## src/rtl/demux_stream.sv

```systemverilog
// demux_stream: registered 1-to-2 stream demultiplexer.
// Each beat is routed by sel into one of two 2-entry channel FIFOs
// (index 1 = true channel, index 0 = false channel). Each channel also
// keeps a count of the beats accepted into it.
module demux_stream #(
    parameter int unsigned BUS   = 32,
    parameter int unsigned CNT_W = 16
) (
    input  logic             clk,
    input  logic             rst_n,
    input  logic [BUS-1:0]   data_in,
    input  logic             sel,
    input  logic             in_valid,
    output logic             in_ready,
    output logic [BUS-1:0]   data_true,
    output logic             valid_true,
    input  logic             ready_true,
    output logic [BUS-1:0]   data_false,
    output logic             valid_false,
    input  logic             ready_false,
    output logic [CNT_W-1:0] cnt_true,
    output logic [CNT_W-1:0] cnt_false
);

    localparam int unsigned NCH   = 2;
    localparam int unsigned OCC_W = 2;

    logic [NCH-1:0]            full_c;
    logic [NCH-1:0]            push_c;
    logic [NCH-1:0]            pop_c;
    logic [NCH-1:0]            rdy_c;
    logic [NCH-1:0]            valid_c;
    logic [NCH-1:0][BUS-1:0]   head_c;
    logic [NCH-1:0][CNT_W-1:0] cnt_c;

    // Input acceptance. push/pop depend only on registered state and
    // handshake inputs; in_valid gates push, so sel is ignored while idle.
    always_comb begin
        rdy_c     = {ready_true, ready_false};
        in_ready  = sel ? !full_c[1] : !full_c[0];
        push_c[1] = in_valid & sel & ~full_c[1];
        push_c[0] = in_valid & ~sel & ~full_c[0];
        pop_c     = valid_c & rdy_c;
    end

    for (genvar ch = 0; ch < NCH; ch++) begin : g_ch
        logic [BUS-1:0]   mem_q [2];
        logic [BUS-1:0]   mem_d [2];
        logic             wptr_q, wptr_d;
        logic             rptr_q, rptr_d;
        logic [OCC_W-1:0] occ_q, occ_d;
        logic [CNT_W-1:0] cnt_q, cnt_d;

        // Channel FIFO and counter next-state.
        always_comb begin
            mem_d  = mem_q;
            wptr_d = wptr_q;
            rptr_d = rptr_q;
            occ_d  = occ_q;
            cnt_d  = cnt_q;
            if (push_c[ch]) begin
                mem_d[wptr_q] = data_in;
                wptr_d        = ~wptr_q;
                cnt_d         = cnt_q + CNT_W'(1);
            end
            if (pop_c[ch]) begin
                rptr_d = ~rptr_q;
            end
            case ({push_c[ch], pop_c[ch]})
                2'b10:   occ_d = occ_q + OCC_W'(1);
                2'b01:   occ_d = occ_q - OCC_W'(1);
                default: occ_d = occ_q;
            endcase
        end

        // Channel state registers; reset discards any buffered beats.
        always_ff @(posedge clk or negedge rst_n) begin
            if (!rst_n) begin
                mem_q[0] <= '0;
                mem_q[1] <= '0;
                wptr_q   <= 1'b0;
                rptr_q   <= 1'b0;
                occ_q    <= '0;
                cnt_q    <= '0;
            end else begin
                mem_q    <= mem_d;
                wptr_q   <= wptr_d;
                rptr_q   <= rptr_d;
                occ_q    <= occ_d;
                cnt_q    <= cnt_d;
            end
        end

        assign full_c[ch]  = (occ_q == OCC_W'(2));
        assign valid_c[ch] = (occ_q != OCC_W'(0));
        assign head_c[ch]  = mem_q[rptr_q];
        assign cnt_c[ch]   = cnt_q;
    end

    assign data_true   = head_c[1];
    assign valid_true  = valid_c[1];
    assign cnt_true    = cnt_c[1];
    assign data_false  = head_c[0];
    assign valid_false = valid_c[0];
    assign cnt_false   = cnt_c[0];

endmodule

```

## config.mk

```make
export PLATFORM = ihp-sg13g2
export DESIGN_NAME = demux_stream
export DESIGN_NICKNAME = d
export VERILOG_FILES = /design/src/rtl/demux_stream.sv
export SDC_FILE = /design/constraint.sdc
export NUM_CORES = 1
export LEC_CHECK = 0
export BUFFER_PORTS_ARGS = -buffer_cell sg13g2_buf_2
export CELL_PAD_IN_SITES_DETAIL_PLACEMENT = 0
export CELL_PAD_IN_SITES_GLOBAL_PLACEMENT = 1
export CORE_ASPECT_RATIO = 0.8
export CORE_UTILIZATION = 51
export CTS_CLUSTER_SIZE = 5
export DETAILED_ROUTE_END_ITERATION = 6
export PLACE_DENSITY_LB_ADDON = 0.1
export SLEW_MARGIN = 20
export SYNTH_ARGS = -nofsm -noshare
export SYNTH_HDL_FRONTEND = slang
export SYNTH_SLANG_ARGS = --single-unit
```

## constraint.sdc

```tcl
create_clock -name clk -period 2.4 [get_ports clk]
set_input_delay 0.12 -clock clk [delete_from_list [all_inputs] [get_ports clk]]
set_output_delay 0.12 -clock clk [all_outputs]
set_load 0.02 [all_outputs]
```

==> flow_summary.json <==
{
  "rsz0062_at_grt": "no",
  "reg2regPathDepth": 6,
  "yosysSeqAreaShare_pct": 62.3,
  "mostFrequentLayoutCells": "mux2_1, dfrbpq_1, buf_2",
  "die-area_sq_um": 38500,
  "place_ws_ps": 888,
  "path_class": "flip-flop to primary output",
  "detailed_place_hpwl_mm": 18.6,
  "synth.distinct_cells": 28,
  "vias_per_cell": 6.06,
  "numCtsBuffers": 49,
  "layout-drive-gt1-share_pct": 25.5,
  "max-clock-path-buffers": 3,
  "crit_start": "g_ch[1].rptr_q$_DFFE_PN0P_",
  "cts-resized-gates": 0,
  "layout_setup_ws_ps": 727,
  "setup_viol": 0,
  "finalClockSkew_ps": 6.65,
  "place_congestion": 0.527,
  "rows": 37,
  "worstPathRequired_ps": 2280,
  "grt_pass1_vias": 5296,
  "start_util_pct": 52.7,
  "drt_iter0_markers": 194,
  "die_h_um": 179,
  "ir_drop_v": 0.0121,
  "drv_fanout": 1,
  "ant_nets": 0,
  "dp_cells": 664,
  "die_x_um": 215,
  "cts_tree": "done",
  "post-route-drc-count": 0,
  "clkPwrFrac_pct": 23.9,
  "max-slew-margin-rel_pct": 87.5,
  "hold_class": "input pin to flip-flop",
  "port_buffers": 136,
  "hold_depth": 4,
  "power_frac_comb_pct": 26.9,
  "hold_violations": 0,
  "core-area_sq_um": 25100,
  "area_delta_synth_final_pct": 26.7,
  "crit_fanout": 8,
  "final_common_cell": "mux2_1",
  "outcome": "finished, violations left",
  "layout.cells.non_filler": 756,
  "p_seq_share_pct": 49.2,
  "setup_tns_ps": 0,
  "start_kind": "flip-flop",
  "p_sw_share_pct": 23.8,
  "taps": 0,
  "finalMaxSlewViolations": 0,
  "worstSetupEndpointType": "primary output",
  "worstSkewPairLatency_ps": 380,
  "finalCritPeriodShare_pct": 69.7,
  "multi_input_area_sq_um": 4740,
  "leakagePower_nw": 670,
  "grt_max_degree": 17,
  "nFillCells": 1105,
  "cts.sinks": 168,
  "final_util_pct": 66.7,
  "tightest_slew_ps": 314,
  "drt_wl_total_mm": 24.8,
  "antenna_cells": 0,
  "rr_endpoint": "g_ch[1].mem_q[48]$_DFFE_PN0P_",
  "synth_area_per_cell_sq_um": 26.7,
  "violations": "max-fanout violations",
  "fmax_mhz": 598,
  "grt-ovfl-total": 0,
  "num_vias": 4581,
  "p_per_area_nw_per_um2": 724,
  "num_io_pins": 137,
  "syn-cell-area_sq_um": 13200,
  "worstPathArrival_ps": 1550,
  "critPathCapture": "data_true[13]",
  "fin_nets": 788,
  "crit-reg2reg-launch": "g_ch[1].occ_q[0]$_DFFE_PN0P_",
  "clk_pin_slew_ps": 30,
  "seqCellArea_sq_um": 8230,
  "wl_per_cell_um": 32.8,
  "intPower_mw": 9.24,
  "p_sw_mw": 2.89,
  "r2r_slack_ps": 900,
  "drtPass1Iterations": 4,
  "ys_ff_latch": 168,
  "htree_levels": 5,
  "drv_cap": 0,
  "grt_pass1_wl_mm": 38.1,
  "grt_usage_pct": 8.77,
  "synth_fp_nets": 533,
  "min_period_ps": 1670,
  "clock-root-buffer": "buf_8",
  "antenna_found_initial": 0,
  "yosysWarnings": 1,
  "syn-instance-count": 495
}
## power by group through the flow
stage | sequential, mW | clock [mW] | combinational (mW)
2_1_floorplan | 5.86 | 0 | 2.18
3_3_place_gp | 5.96 | 0 | 3.27
3_5_place_dp | 6.00 | 0 | 3.29
4_1_cts | 5.97 | 2.92 | 3.35
5_1_grt | 6.07 | 3.06 | 3.55
6_report | 5.97 | 2.90 | 3.27
## registers in the layout, summed over array words and instances (netlist names)
name	count
g_ch.rptr_q	2
cnt_true	16
g_ch.wptr_q	2
g_ch.mem_q	128
cnt_false	16
g_ch.occ_q	4
## cells in the mapped netlist (all sizes together)
cell / n / area (sq um)
mux2: 192 / 3480
dfrbpq: 168 / 8230
xnor2: 34 / 494
buf: 25 / 240
nand2: 16 / 127
nand3: 10 / 90.7
nand4: 9 / 98.0
and2: 7 / 63.5
xor2: 6 / 87.1
and4: 4 / 58.1
nand2b: 4 / 36.3
nor2: 4 / 39.9
o21ai: 3 / 27.2
a21oi: 2 / 18.1
and3: 2 / 25.4
nor2b: 2 / 21.8
or2: 2 / 18.1
a21o: 1 / 12.7
inv: 1 / 5.44
nand3b: 1 / 12.7
nor3: 1 / 9.07
nor4: 1 / 21.8
## per-layer routing
layer	part of all wire, %	up-vias	track usage, %	wire, um
Metal1	-	2408	-	-
Metal2	52	2148	20.9	13000
Metal3	47	25	14.8	11700
Metal4	0.52	0	0	128
Metal5	0	-	0	0
## worst min-delay path by stage
stage / end / slack (ps) / start
6_report: cnt_true[4]$_DFFE_PN0P_ / 80 / in_valid
5_1_grt: cnt_true[4]$_DFFE_PN0P_ / 90 / in_valid
4_1_cts: cnt_true[4]$_DFFE_PN0P_ / 60 / in_valid
3_5_place_dp: cnt_false[15]$_DFFE_PN0P_ / 270 / cnt_false[15]$_DFFE_PN0P_
3_3_place_gp: cnt_true[15]$_DFFE_PN0P_ / 270 / cnt_true[15]$_DFFE_PN0P_
2_1_floorplan: g_ch[0].occ_q[1]$_DFFE_PN0P_ / 200 / ready_false
## kinds of logic after synthesis
group | after synthesis | share of synthesized area, %
AOI/OAI and AO/OA | 6 | 0.439
DFF | 168 | 62.3
buffers and inverters | 26 | 1.85
xor gates and xnor gates | 40 | 4.39
muxes | 192 | 26.4
and+or+nand+nor | 63 | 4.71
## cell type report
class / count / share of cell area (%)
repair buffers: 229 / 13.3
inverters: 1 / 0.0325
multi-input cells: 301 / 28.3
clock inverters: 8 / 0.260
flip-flops and latches: 168 / 49.1
clock buffers: 49 / 8.98
## worst max-delay path: stages (launching register included)
cell      delay, ps
dfrbpq_1        340
buf_1           230
buf_1           270
mux2_1          230
buf_2           110
## per-stage QoR
step | hold slack (ps) | area (sq um) | power, mW
detailed placement | 273 | 14600 | 9.29
global placement | 269 | 14600 | 9.23
CTS | 60.2 | 16800 | 12.2
floorplan | 201 | 13200 | 8.05
global route | 86.1 | 16800 | 12.7
finish | 75.5 | 16800 | 12.1
## repair_timing
action / in CTS / in global routing
hold endpoints to repair: 133 / 0
hold buffers: 35 / 0
setup buffers: 0 / 0
(Power assumes the default switching activity.)
